$ cat src/rtl/chnl_acc_ctrl_if.sv
// Beat and pixel-result handshake bundle between conv engine, controller and writer.
// Pure wiring, no latency.
// in_* carries partial-sum beats, out_* carries the completed pixel sum.
interface chnl_acc_ctrl_if;
  logic in_valid;
  logic in_ready;
  logic out_valid;
  logic out_ready;
  logic out_last;

  // Controller side: accepts beats, presents pixel results.
  modport slave (
    input  in_valid,
    input  out_ready,
    output in_ready,
    output out_valid,
    output out_last
  );

  // Producer/consumer side: drives beats and the downstream ready.
  modport master (
    output in_valid,
    output out_ready,
    input  in_ready,
    input  out_valid,
    input  out_last
  );
endinterface

$ cat src/rtl/chnl_acc_ctrl.sv
// Sequences accumulator clear/enable per channel group and hands completed pixel sums downstream.
// Start to first in_ready: 2 cycles; per pixel at full rate: G accumulate cycles + 1 output cycle.
// No beat is accepted while a pixel result is held; the result holds until out_ready.
module chnl_acc_ctrl #(
  parameter int GW = 8,
  parameter int PW = 16
) (
  input  logic          i_clk,
  input  logic          i_rst,
  input  logic          i_start,
  input  logic [GW-1:0] i_cfg_groups,
  input  logic [PW-1:0] i_cfg_pixels,
  chnl_acc_ctrl_if.slave bus,
  output logic          o_acc_en,
  output logic          o_acc_clr,
  output logic          o_busy,
  output logic          o_done
);

  localparam logic [GW-1:0] G_ONE = GW'(1);
  localparam logic [PW-1:0] P_ONE = PW'(1);

  typedef enum logic [2:0] {
    S_IDLE,
    S_CLEAR,
    S_ACCUM,
    S_OUT,
    S_DONE
  } state_t;

  state_t        r_state;
  logic [GW-1:0] r_grp_cnt;
  logic [PW-1:0] r_pix_cnt;
  logic [GW-1:0] r_groups_q;
  logic [PW-1:0] r_pixels_q;
  logic          r_in_ready;
  logic          r_out_valid;
  logic          r_out_last;
  logic          r_busy;
  logic          r_done;

  logic w_cfg_ok;
  logic w_grp_last;
  logic w_pix_last;
  logic w_out_hs;

  assign w_cfg_ok   = (i_cfg_groups != '0) && (i_cfg_pixels != '0);
  assign w_grp_last = (r_grp_cnt == (r_groups_q - G_ONE));
  assign w_pix_last = (r_pix_cnt == (r_pixels_q - P_ONE));
  assign w_out_hs   = r_out_valid & bus.out_ready;

  // Accumulator controls follow the live handshake; clear on job entry and between pixels only.
  assign o_acc_en  = bus.in_valid & r_in_ready;
  assign o_acc_clr = (r_state == S_CLEAR) | (w_out_hs & ~r_out_last);

  assign bus.in_ready  = r_in_ready;
  assign bus.out_valid = r_out_valid;
  assign bus.out_last  = r_out_last;
  assign o_busy        = r_busy;
  assign o_done        = r_done;

  // Job sequencer; state-decoded outputs are registered alongside the next state.
  always_ff @(posedge i_clk) begin
    if (i_rst) begin
      r_state     <= S_IDLE;
      r_grp_cnt   <= '0;
      r_pix_cnt   <= '0;
      r_groups_q  <= '0;
      r_pixels_q  <= '0;
      r_in_ready  <= 1'b0;
      r_out_valid <= 1'b0;
      r_out_last  <= 1'b0;
      r_busy      <= 1'b0;
      r_done      <= 1'b0;
    end else begin
      case (r_state)
        S_IDLE: begin
          if (i_start) begin
            r_busy <= 1'b1;
            if (w_cfg_ok) begin
              r_groups_q <= i_cfg_groups;
              r_pixels_q <= i_cfg_pixels;
              r_grp_cnt  <= '0;
              r_pix_cnt  <= '0;
              r_state    <= S_CLEAR;
            end else begin
              // Empty job: nothing to accumulate, report completion directly.
              r_done  <= 1'b1;
              r_state <= S_DONE;
            end
          end
        end
        S_CLEAR: begin
          r_in_ready <= 1'b1;
          r_state    <= S_ACCUM;
        end
        S_ACCUM: begin
          if (bus.in_valid) begin
            if (w_grp_last) begin
              r_grp_cnt   <= '0;
              r_in_ready  <= 1'b0;
              r_out_valid <= 1'b1;
              // pix_cnt is stable for the whole pixel, so out_last can be fixed here.
              r_out_last  <= w_pix_last;
              r_state     <= S_OUT;
            end else begin
              r_grp_cnt <= r_grp_cnt + G_ONE;
            end
          end
        end
        S_OUT: begin
          if (bus.out_ready) begin
            r_out_valid <= 1'b0;
            r_out_last  <= 1'b0;
            if (r_out_last) begin
              r_done  <= 1'b1;
              r_state <= S_DONE;
            end else begin
              r_pix_cnt  <= r_pix_cnt + P_ONE;
              r_in_ready <= 1'b1;
              r_state    <= S_ACCUM;
            end
          end
        end
        S_DONE: begin
          r_done  <= 1'b0;
          r_busy  <= 1'b0;
          r_state <= S_IDLE;
        end
        default: begin
          r_in_ready  <= 1'b0;
          r_out_valid <= 1'b0;
          r_out_last  <= 1'b0;
          r_busy      <= 1'b0;
          r_done      <= 1'b0;
          r_state     <= S_IDLE;
        end
      endcase
    end
  end

endmodule

$ cat src/flat_wrapper.sv
// flat-port wrapper written by rule: the top's interface ports become plain ports
module chnl_acc_ctrl_flat 
#(
  parameter int GW = 8,
  parameter int PW = 16
)
  (i_clk, i_rst, i_start, i_cfg_groups, i_cfg_pixels, o_acc_en, o_acc_clr, o_busy, o_done, bus_in_valid, bus_out_ready, bus_in_ready, bus_out_valid, bus_out_last);
  chnl_acc_ctrl_if bus_i ();
  input  logic i_clk;
  input  logic i_rst;
  input  logic i_start;
  input  logic [GW-1:0] i_cfg_groups;
  input  logic [PW-1:0] i_cfg_pixels;
  output logic o_acc_en;
  output logic o_acc_clr;
  output logic o_busy;
  output logic o_done;
  input wire logic [$bits(bus_i.in_valid)-1:0] bus_in_valid;
  input wire logic [$bits(bus_i.out_ready)-1:0] bus_out_ready;
  output wire logic [$bits(bus_i.in_ready)-1:0] bus_in_ready;
  output wire logic [$bits(bus_i.out_valid)-1:0] bus_out_valid;
  output wire logic [$bits(bus_i.out_last)-1:0] bus_out_last;
  assign bus_i.in_valid = bus_in_valid;
  assign bus_i.out_ready = bus_out_ready;
  assign bus_in_ready = bus_i.in_ready;
  assign bus_out_valid = bus_i.out_valid;
  assign bus_out_last = bus_i.out_last;
  chnl_acc_ctrl #(.GW(GW), .PW(PW)) u_core (.i_clk(i_clk), .i_rst(i_rst), .i_start(i_start), .i_cfg_groups(i_cfg_groups), .i_cfg_pixels(i_cfg_pixels), .bus(bus_i), .o_acc_en(o_acc_en), .o_acc_clr(o_acc_clr), .o_busy(o_busy), .o_done(o_done));
endmodule
$ cat config.mk
export PLATFORM = ihp-sg13g2
export DESIGN_NAME = chnl_acc_ctrl_flat
export DESIGN_NICKNAME = d
export VERILOG_FILES = /design/src/rtl/chnl_acc_ctrl_if.sv /design/src/rtl/chnl_acc_ctrl.sv /design/src/flat_wrapper.sv
export SDC_FILE = /design/constraint.sdc
export NUM_CORES = 1
export LEC_CHECK = 0
export BUFFER_PORTS_ARGS = -buffer_cell sg13g2_buf_2
export CAP_MARGIN = 40
export CORE_ASPECT_RATIO = 1.1
export CORE_UTILIZATION = 55
export CTS_CLUSTER_SIZE = 7
export DETAILED_ROUTE_END_ITERATION = 10
export GPL_ROUTABILITY_DRIVEN = 0
export GPL_TIMING_DRIVEN = 0
export PLACE_DENSITY = 0.76
export SKIP_LAST_GASP = 1
export SLEW_MARGIN = 30
export SYNTH_ARGS = -nofsm -noshare
export SYNTH_HDL_FRONTEND = slang
export SYNTH_SLANG_ARGS = --single-unit
export TNS_END_PERCENT = 1
$ cat constraint.sdc
create_clock -name i_clk -period 2.8 [get_ports i_clk]
set_input_delay 0.84 -clock i_clk [delete_from_list [all_inputs] [get_ports i_clk]]
set_output_delay 0.84 -clock i_clk [all_outputs]
set_load 0.1 [all_outputs]
==> run summary, run 1 <==
max-fanout violation count: 0
Period Utilization, post-route: 90.6%
Buffers on Ports: 34
die outline area: 20100 um^2
Metal2 layer wirelength in the final routing: 5.39 mm
post-synth top area share: 43.7%
register area share after synthesis: 43.7%
n_taps: 0
CTS tree: built
global-route wire length before repair: 17.3 mm
top_reg_cell synth: dfrbpq_1
number of setup buffers added after CTS: 0
Post-CTS Hold Buffers: 0
drt wl/cell: 21.3 um
I/O pin cnt: 36
number of max-capacitance violations reported: 0
cells taking the most area after synthesis: dfrbpq_1 (44%), mux2_1 (8.4%), nor2b_1 (5.9%), xor2_1 (5.1%), nor2_1 (4.2%)
worst-case setup margin in the final layout: 0.262 ns
sum of routed wire length over all layers: 10.6 mm
end point of the critical path: u_core.r_pix_cnt[15]
Clock Pin Slew Worst Setup and Hold Paths: 0.05 ns
post-detailed-placement cell area: 7070 um^2
effective utilization at floorplan: 56.5%
later-pin clock latency in the skew report: 0.24 ns
worst slew pin tran: 0.375 ns
number of clock sinks: 56
Initial DRC Count: 219
vias per inst: 5.67
worst slack, placed: 0.0454 ns
Fmax: 394 MHz
buffer cell driving the clock tree root: buf_4
number of buffers created by CTS: 9
Final Skew: 0.00519 ns
residual DRC count: 0
peak ir drop on the vdd network: 3.39 mV
count of endpoints failing hold in the final timing report: 0
CP arrival: 2.65 ns
number of buffers on the longest clock path: 2
number of global-route vias before repair: 2795
setup repair after global routing missed its margin: no
Critical Path Fanout Max: 8
die span in x: 137 um
Congestion Overflow GR: 0
overall via count from detail_route: 2818
fraction of final layout cells with drive strength greater than 1: 12.3%
Mapped Cells: 388
cell accounting for the most synthesized area: dfrbpq_1
pin count of the biggest net entering global routing: 9
std cell rows: 29
die height: 147 um
growth of design area from synthesis to finish: 14.6%
number of pins exceeding their max-slew limit in the final report: 0
average instance area after synthesis: 16.2 um^2
worst max-slew margin expressed relative to the limit: 85.0%
Metal4 Wirelength: 434 um
Final Critical Period: 2.54 ns
Detail Route Antenna Nets: 0
sum of Metal3 wire segment lengths after detailed routing: 4.77 mm
required time worst endpoint: 2.92 ns
total chip power: 1.83 mW
nature of the critical path startpoint: input pin
1st-pass router iterations: 4
number of antenna violations at the first check in global routing: 0
ant diodes: 0
FF-to-FF End: u_core.r_pix_cnt[12]
launch point of the worst path: i_cfg_pixels[14]
worst setup slack for register-to-register paths: 0.96 ns
static leakage power: 273 nW
Net count, final: 528
Setup crit end kind: register
total of warnings raised by yosys: 1
most frequent cells in the layout: dfrbpq_1 (56), tiehi (56), buf_2 (43), nor2b_1 (41), nor2_1 (36)
total global routing track utilization: 7.53%
Final Setup Violations: 0
post-route cell area: 7200 um^2
Hold/Removal Path Class: reg -> reg
classification of the worst setup path: in -> reg
number of synthesized register bits: 56
Resized cells post-CTS: 0
number of cells traversed by the worst register-to-register path: 11
core area: 11100 um^2
Detail Placement HPWL: 8.64 mm
start of the worst register-to-register path: u_core.r_state[1]
distinct cell type count after synthesis: 33
number of levels the H-tree was split into: 3
Power per Cell Area: 254 nW/um^2
Syn Std Cell Area: 6280 um^2
hold path cells: 2
final setup TNS: 0 ns
result of the run: finished clean
-- state kept, by name, summed over array words and instances (netlist names) --
register,count
u_core.r_groups_q,8
u_core.bus.out_last,1
u_core.r_state,3
u_core.r_pix_cnt,16
u_core.r_pixels_q,16
u_core.o_busy,1
u_core.bus.in_ready,1
u_core.o_done,1
u_core.r_grp_cnt,8
u_core.bus.out_valid,1
-- cells in the mapped netlist, types with 2 or more instances --
cell type  count
a21o_1         5
a21oi_1       21
a221oi_1       3
a22oi_1        6
and2_1         8
and3_1         2
and4_1         4
buf_1         15
buf_2          9
dfrbpq_1      56
inv_1         13
mux2_1        29
mux2_2         2
nand2_1       23
nand2b_1       8
nand3_1       12
nand3b_1       3
nand4_1       10
nor2_1        36
nor2b_1       41
nor3_1        12
nor4_1        11
nor4_2         4
o21ai_1        6
or2_1          3
or3_1          3
xnor2_1       16
xor2_1        22
-- layer usage --
layer / global-route usage, % / vias up / share of wire, %
Metal1: - / 1533 / -
Metal3: 11.4 / 72 / 45
Metal2: 19.8 / 1213 / 51
Metal4: 0.0705 / 0 / 4.1
Metal5: 0 / - / 0
-- how the worst min path moves through the flow --
stage | from | end
global placement | u_core.o_busy | u_core.o_busy
global route | u_core.o_busy | u_core.o_busy
detailed placement | u_core.o_busy | u_core.o_busy
floorplan | u_core.r_pix_cnt[0] | u_core.r_pix_cnt[0]
finish | u_core.o_busy | u_core.o_busy
CTS | u_core.o_busy | u_core.o_busy
-- cell families after synthesis --
group / Yosys count / synth area share, %
AND/OR/NAND/NOR: 183 / 27.2
XOR/XNOR: 38 / 8.79
flip-flops: 56 / 43.7
buffers and inverters: 38 / 4.54
other: 1 / 0.116
multiplexers: 31 / 9.02
AO/OA/AOI/OAI: 41 / 6.64
-- through the flow --
stage	utilization, %	hold slack, ns	cells
after detailed placement	63.6	0.280	488
after CTS	64.8	0.295	497
after global routing	64.8	0.302	497
after floorplan	-	0.280	443
after global placement	62.9	0.275	477
final	64.8	0.292	497
-- power by group --
part / total [mW] / switching, mW / internal [mW]
Clock: 0.290 / 0.171 / 0.119
Combinational: 0.376 / 0.191 / 0.184
Sequential: 1.16 / 0.0249 / 1.14
-- area by class of cell --
type                       instances  area, um^2
timing repair buffer              45         388
multi-input combinational        293        3240
sequential                        56        2740
tie                               56         406
fill                             588        3910
buffer                            25         214
clock buffer                       9         131
inverter                          13        70.8
-- critical path, cell delays in order --
cell	delay, ns
buf_2	0.06
nor4_1	0.34
nand4_1	0.28
nand4_1	0.10
buf_2	0.10
buf_1	0.21
nand2b_1	0.09
buf_1	0.09
buf_1	0.16
buf_1	0.12
buf_1	0.16
nor2_1	0.09
(Power assumes the default switching activity.)
==> run 2, diff against run 1 <==
--- a/config.mk
+++ b/config.mk
@@ -13,7 +13,7 @@
 export DETAILED_ROUTE_END_ITERATION = 10
 export GPL_ROUTABILITY_DRIVEN = 0
 export GPL_TIMING_DRIVEN = 0
-export PLACE_DENSITY = 0.76
+export PLACE_DENSITY = 0.8
 export SKIP_LAST_GASP = 1
 export SLEW_MARGIN = 30
 export SYNTH_ARGS = -nofsm -noshare
==> run 2 against run 1 <==
Compared with the run above: fmax rose by 4.4%; via count down 1.2%; critical endpoint is now u_core.r_pix_cnt[7]; routed wire length about the same; sequential power hardly changed; global-route usage is essentially flat; sequential cell count unchanged; worst setup slack gained 0.11 ns; combinational power about the same; largest cell class unchanged; register-to-register slack got worse by 0.03 ns; highest routed layer unchanged.
==> run summary, run 2 (synthesized netlist as in run 1, its figures left out) <==
nature of the critical path startpoint: input pin
Buffers on Ports: 34 (unchanged)
static leakage power: 273 nW (+0.15%)
number of setup buffers added after CTS: 0 (unchanged)
cell-by-cell trace of the critical path: buf_2 -> nor4_1 -> nand4_1 -> nand4_1 -> buf_2 -> buf_1 -> nand2b_1 -> buf_1 -> buf_1 -> buf_1 -> buf_1 -> nor2_1
vias per inst: 5.60 (-1.2%)
Resized cells post-CTS: 0 (unchanged)
number of buffers created by CTS: 9 (unchanged)
Detail Placement HPWL: 8.61 mm (-0.30%)
Final Critical Period: 2.43 ns (-0.107 ns)
Setup crit end kind: register
drt wl/cell: 21.3 um (about the same)
required time worst endpoint: 2.91 ns (about the same)
global-route wire length before repair: 17.4 mm (+0.75%)
result of the run: finished clean
number of antenna violations at the first check in global routing: 0 (unchanged)
number of pins exceeding their max-slew limit in the final report: 0 (unchanged)
residual DRC count: 0 (unchanged)
ant diodes: 0 (unchanged)
overall via count from detail_route: 2783 (-1.2%)
buffer cell driving the clock tree root: buf_4
final setup TNS: 0 ns (unchanged)
Detail Route Antenna Nets: 0 (unchanged)
Clock Pin Slew Worst Setup and Hold Paths: 0.05 ns (about the same)
number of max-capacitance violations reported: 0 (unchanged)
classification of the worst setup path: in -> reg
core area: 11100 um^2 (unchanged)
die span in x: 137 um (unchanged)
number of clock sinks: 56 (unchanged)
worst setup slack for register-to-register paths: 0.93 ns (-0.03 ns)
Hold/Removal Path Class: reg -> reg
I/O pin cnt: 36 (unchanged)
max-fanout violation count: 0 (unchanged)
Final Skew: 0.00476 ns (-0.000433 ns)
cell type group with the largest total delay on the critical path: buffers and inverters
Power per Cell Area: 253 nW/um^2 (-0.27%)
Period Utilization, post-route: 86.8% (-3.8 points)
1st-pass router iterations: 4 (unchanged)
CTS tree: built
final-layout worst hold slack: 0.294 ns (+0.00238 ns)
sum of routed wire length over all layers: 10.6 mm (about the same)
std cell rows: 29 (unchanged)
worst slew pin tran: 0.311 ns (-0.0649 ns)
cell with the largest stage delay on the worst path: nor4_1
longest individual stage delay on the worst path: 0.28 ns (-0.06 ns)
Fmax: 411 MHz (+4.4%)
CP arrival: 2.54 ns (-0.11 ns)
Congestion Overflow GR: 0 (unchanged)
total global routing track utilization: 7.52% (-0.015 points)
later-pin clock latency in the skew report: 0.23 ns (about the same)
total chip power: 1.82 mW (-0.27%)
effective utilization at floorplan: 56.5% (unchanged)
pin count of the biggest net entering global routing: 9 (unchanged)
critical path's most frequent cell: buf_1
peak ir drop on the vdd network: 2.66 mV (-22%)
Initial DRC Count: 209 (-4.6%)
number of levels the H-tree was split into: 3 (unchanged)
number of buffer and inverter instances along the worst setup path: 7 (unchanged)
worst max-slew margin expressed relative to the limit: 87.6% (+2.6 points)
fraction of final layout cells with drive strength greater than 1: 12.3% (unchanged)
most frequent cells in the layout: dfrbpq_1 (56), tiehi (56), buf_2 (43), nor2b_1 (41), nor2_1 (36)
die height: 147 um (unchanged)
number of global-route vias before repair: 2857 (+2.2%)
Post-CTS Hold Buffers: 0 (unchanged)
number of buffers on the longest clock path: 2 (unchanged)
n_taps: 0 (unchanged)
Final Setup Violations: 0 (unchanged)
growth of design area from synthesis to finish: 14.6% (unchanged)
Critical Path Fanout Max: 8 (unchanged)
Net count, final: 528 (unchanged)
count of endpoints failing hold in the final timing report: 0 (unchanged)
setup repair after global routing missed its margin: no
leading registers by flop count: u_core.r_pix_cnt: 16 flops, u_core.r_pixels_q: 16 flops
die outline area: 20100 um^2 (unchanged)
## run 2: cell counts in the layout (fill, tap and decap cells not counted)
Identical to the previous run, type by type.
## run 2: final timing paths
kind	from	endpoint	cells after the start
setup reg to reg	u_core.r_state[1]	u_core.r_pix_cnt[13]	11
setup / recovery	i_cfg_pixels[11]	u_core.r_pix_cnt[7]	12
hold / removal	u_core.o_done	u_core.o_done	2
hold reg to reg	u_core.o_done	u_core.o_done	2
## run 2: report_power, final
group,total (mW),switching (mW),internal [mW]
registers,1.16,0.0249,1.14
clock network,0.285,0.166,0.119
logic,0.376,0.191,0.184
## run 2: routing by layer
metal,vias to the layer above,wire length [um],global-route usage [%],part of all wire [%]
Metal5,-,0,0,0
Metal4,0,440,0,4.2
Metal3,67,4550,11.1,43
Metal2,1187,5600,20.2,53
Metal1,1529,-,-,-
## run 2: worst reg2reg max path: cells and delay by family (launching register included)
| family | cells | stage delay (ns) |
|---|---|---|
| xor gates and xnor gates | 1 | 0.13 |
| and+or+nand+nor | 5 | 0.76 |
| buffers and inverters | 4 | 0.59 |
| AOI/OAI and AO/OA | 1 | 0.07 |
| DFF | 1 | 0.20 |
## run 2: area by class of cell
class,instances,area (um^2)
Fill cell,588,3910
Multi-Input combinational cell,293,3240
Sequential cell,56,2740
Tie cell,56,406
Timing Repair Buffer,45,388
Buffer,25,214
Clock buffer,9,131
Inverter,13,70.8
## run 2: metrics by stage
stage	area (um^2)	util [%]	cells	worst slack, ns
floorplan	6680	-	443	0.548
global placement	6990	62.9	477	0.389
detailed placement	7070	63.6	488	0.0927
CTS	7200	64.8	497	0.332
global route	7200	64.8	497	0.143
finish	7200	64.8	497	0.369
==> run 3, diff against run 2 <==
--- a/config.mk
+++ b/config.mk
@@ -8,12 +8,12 @@
 export BUFFER_PORTS_ARGS = -buffer_cell sg13g2_buf_2
 export CAP_MARGIN = 40
 export CORE_ASPECT_RATIO = 1.1
-export CORE_UTILIZATION = 55
+export CORE_UTILIZATION = 30
 export CTS_CLUSTER_SIZE = 7
 export DETAILED_ROUTE_END_ITERATION = 10
 export GPL_ROUTABILITY_DRIVEN = 0
-export GPL_TIMING_DRIVEN = 0
-export PLACE_DENSITY = 0.8
+export GPL_TIMING_DRIVEN = 1
+export PLACE_DENSITY = 0.5
 export SKIP_LAST_GASP = 1
 export SLEW_MARGIN = 30
 export SYNTH_ARGS = -nofsm -noshare
==> run 3 against run 2 <==
Compared with the run above: worst setup slack better by 0.14 ns; combinational power is 6.1% lower; count of clock-buffer cells in the layout stayed put; global-route usage is 2.4 points lower; via count is 2.5% lower; clock power is 52% higher; critical path depth is 3 lower; cell area is 1.4% lower; core utilization is 30 points lower; sequential cell count stayed put; final cell count is 4.2% lower; largest power group unchanged; highest routed layer unchanged.
==> run summary, run 3 (synthesized netlist as in run 1, its figures left out) <==
residual DRC count: 0 (unchanged)
buffer cell driving the clock tree root: buf_8
die span in x: 173 um (+26%)
Initial DRC Count: 146 (-30%)
sum of Metal3 wire segment lengths after detailed routing: 5.23 mm (+15%)
CP arrival: 2.35 ns (-0.19 ns)
number of levels the H-tree was split into: 3 (unchanged)
Post-CTS Hold Buffers: 0 (unchanged)
total chip power: 1.96 mW (+7.8%)
classification of the worst setup path: in -> reg
n_taps: 0 (unchanged)
most frequent cells in the layout: dfrbpq_1 (56), tiehi (56), nor2b_1 (41), nor2_1 (36), buf_2 (35)
post-detailed-placement cell area: 6880 um^2 (-2.6%)
Period Utilization, post-route: 81.9% (-4.9 points)
Fmax: 436 MHz (+6.0%)
later-pin clock latency in the skew report: 0.18 ns (-0.05 ns)
Clock Pin Slew Worst Setup and Hold Paths: 0.03 ns (-0.02 ns)
peak ir drop on the vdd network: 3.10 mV (+17%)
std cell rows: 39 (+34%)
worst slew pin tran: 0.528 ns (+0.217 ns)
number of global-route vias before repair: 2811 (-1.6%)
Buffers on Ports: 35 (+2.9%)
required time worst endpoint: 2.86 ns (-0.05 ns)
ant diodes: 0 (unchanged)
die outline area: 32300 um^2 (+60%)
Power per Cell Area: 277 nW/um^2 (+9.3%)
number of buffers created by CTS: 9 (unchanged)
number of pins exceeding their max-slew limit in the final report: 0 (unchanged)
number of clock sinks: 56 (unchanged)
overall via count from detail_route: 2714 (-2.5%)
nature of the critical path startpoint: input pin
Net count, final: 507 (-4.0%)
cell with the largest stage delay on the worst path: nor3_1
drt wl/cell: 24.2 um (+13%)
1st-pass router iterations: 4 (unchanged)
Final Skew: 0.00288 ns (-0.00188 ns)
Metal4 Wirelength: 99 um (-78%)
count of endpoints failing hold in the final timing report: 0 (unchanged)
leading registers by flop count: u_core.r_pix_cnt: 16 flops, u_core.r_pixels_q: 16 flops
worst max-slew margin expressed relative to the limit: 78.9% (-8.7 points)
final setup TNS: 0 ns (unchanged)
growth of design area from synthesis to finish: 13.0%
post-route cell area: 7090 um^2 (-1.4%)
Detail Placement HPWL: 9.21 mm (+7.0%)
number of buffers on the longest clock path: 2 (unchanged)
number of buffer and inverter instances along the worst setup path: 2 (-5)
total global routing track utilization: 5.14% (-2.4 points)
Resized cells post-CTS: 0 (unchanged)
number of setup buffers added after CTS: 0 (unchanged)
setup repair after global routing missed its margin: no
Critical Path Fanout Max: 8 (unchanged)
longest individual stage delay on the worst path: 0.44 ns (+0.16 ns)
pin count of the biggest net entering global routing: 9 (unchanged)
max-fanout violation count: 0 (unchanged)
number of max-capacitance violations reported: 0 (unchanged)
vias per inst: 5.70 (+1.8%)
CTS tree: built
static leakage power: 842 nW (+210%)
result of the run: finished clean
number of antenna violations at the first check in global routing: 0 (unchanged)
I/O pin cnt: 36 (unchanged)
sum of routed wire length over all layers: 11.5 mm (+8.7%)
Final Critical Period: 2.29 ns (-0.138 ns)
effective utilization at floorplan: 31.0% (-26 points)
Congestion Overflow GR: 0 (unchanged)
global-route wire length before repair: 18.6 mm (+7.1%)
cell-by-cell trace of the critical path: buf_2 -> nor2b_1 -> a22oi_1 -> nand2b_1 -> nor3_1 -> buf_1 -> nand4_1 -> xor2_1 -> nor2_1
Detail Route Antenna Nets: 0 (unchanged)
final-layout worst hold slack: 0.289 ns (-0.00560 ns)
core area: 20200 um^2 (+82%)
cell type group with the largest total delay on the critical path: simple AND/OR/NAND/NOR gates
Hold/Removal Path Class: reg -> reg
fraction of final layout cells with drive strength greater than 1: 10.9% (-1.3 points)
Setup crit end kind: register
Metal2 layer wirelength in the final routing: 6.18 mm (+10%)
final design utilization: 35.1% (-30 points)
die height: 187 um (+27%)
Final Setup Violations: 0 (unchanged)
run 3: changes by cell type in the layout (fill, tap and decap cells not counted), sizes merged:
cell,before,now
buf,79,58
run 3: worst paths after layout:
path	depth (start not counted)	slack, ns	from	endpoint
max	9	0.51	bus_out_ready	u_core.r_pix_cnt[15]
min	2	0.29	u_core.o_busy	u_core.o_busy
max reg2reg	9	0.92	u_core.r_state[1]	u_core.r_pix_cnt[15]
min reg2reg	2	0.29	u_core.o_busy	u_core.o_busy
run 3: cell type report:
type	count	area, um^2
Sequential cell	56	2740
Fill cell	1342	13100
Multi-Input combinational cell	293	3240
Tie cell	56	406
Clock buffer	9	212
Timing Repair Buffer	49	419
Inverter	13	70.8
run 3: metrics by stage:
step | worst slack, ns | std cells
finish | 0.507 | 476
global route | 0.357 | 476
CTS | 0.514 | 476
detailed placement | 0.336 | 467
global placement | 0.371 | 467
floorplan | 0.548 | 443
run 3: routing by layer:
layer	up-vias	share of wire, %	GRT usage, %
Metal1	1490	-	-
Metal2	1195	54	13.2
Metal3	29	45	8.04
Metal4	0	0.86	0
Metal5	-	0	0
run 3: power breakdown:
group,total (mW),internal [mW],switching [mW]
logic,0.353,0.172,0.181
clock network,0.434,0.237,0.196
registers,1.18,1.14,0.0350
total,1.96,1.55,0.412
run 3: tightest hold or removal path, cell delays in order, from the launching register on:
cell	delay [ns]
dfrbpq_1	0.18
a21oi_1	0.05
nor3_1	0.03
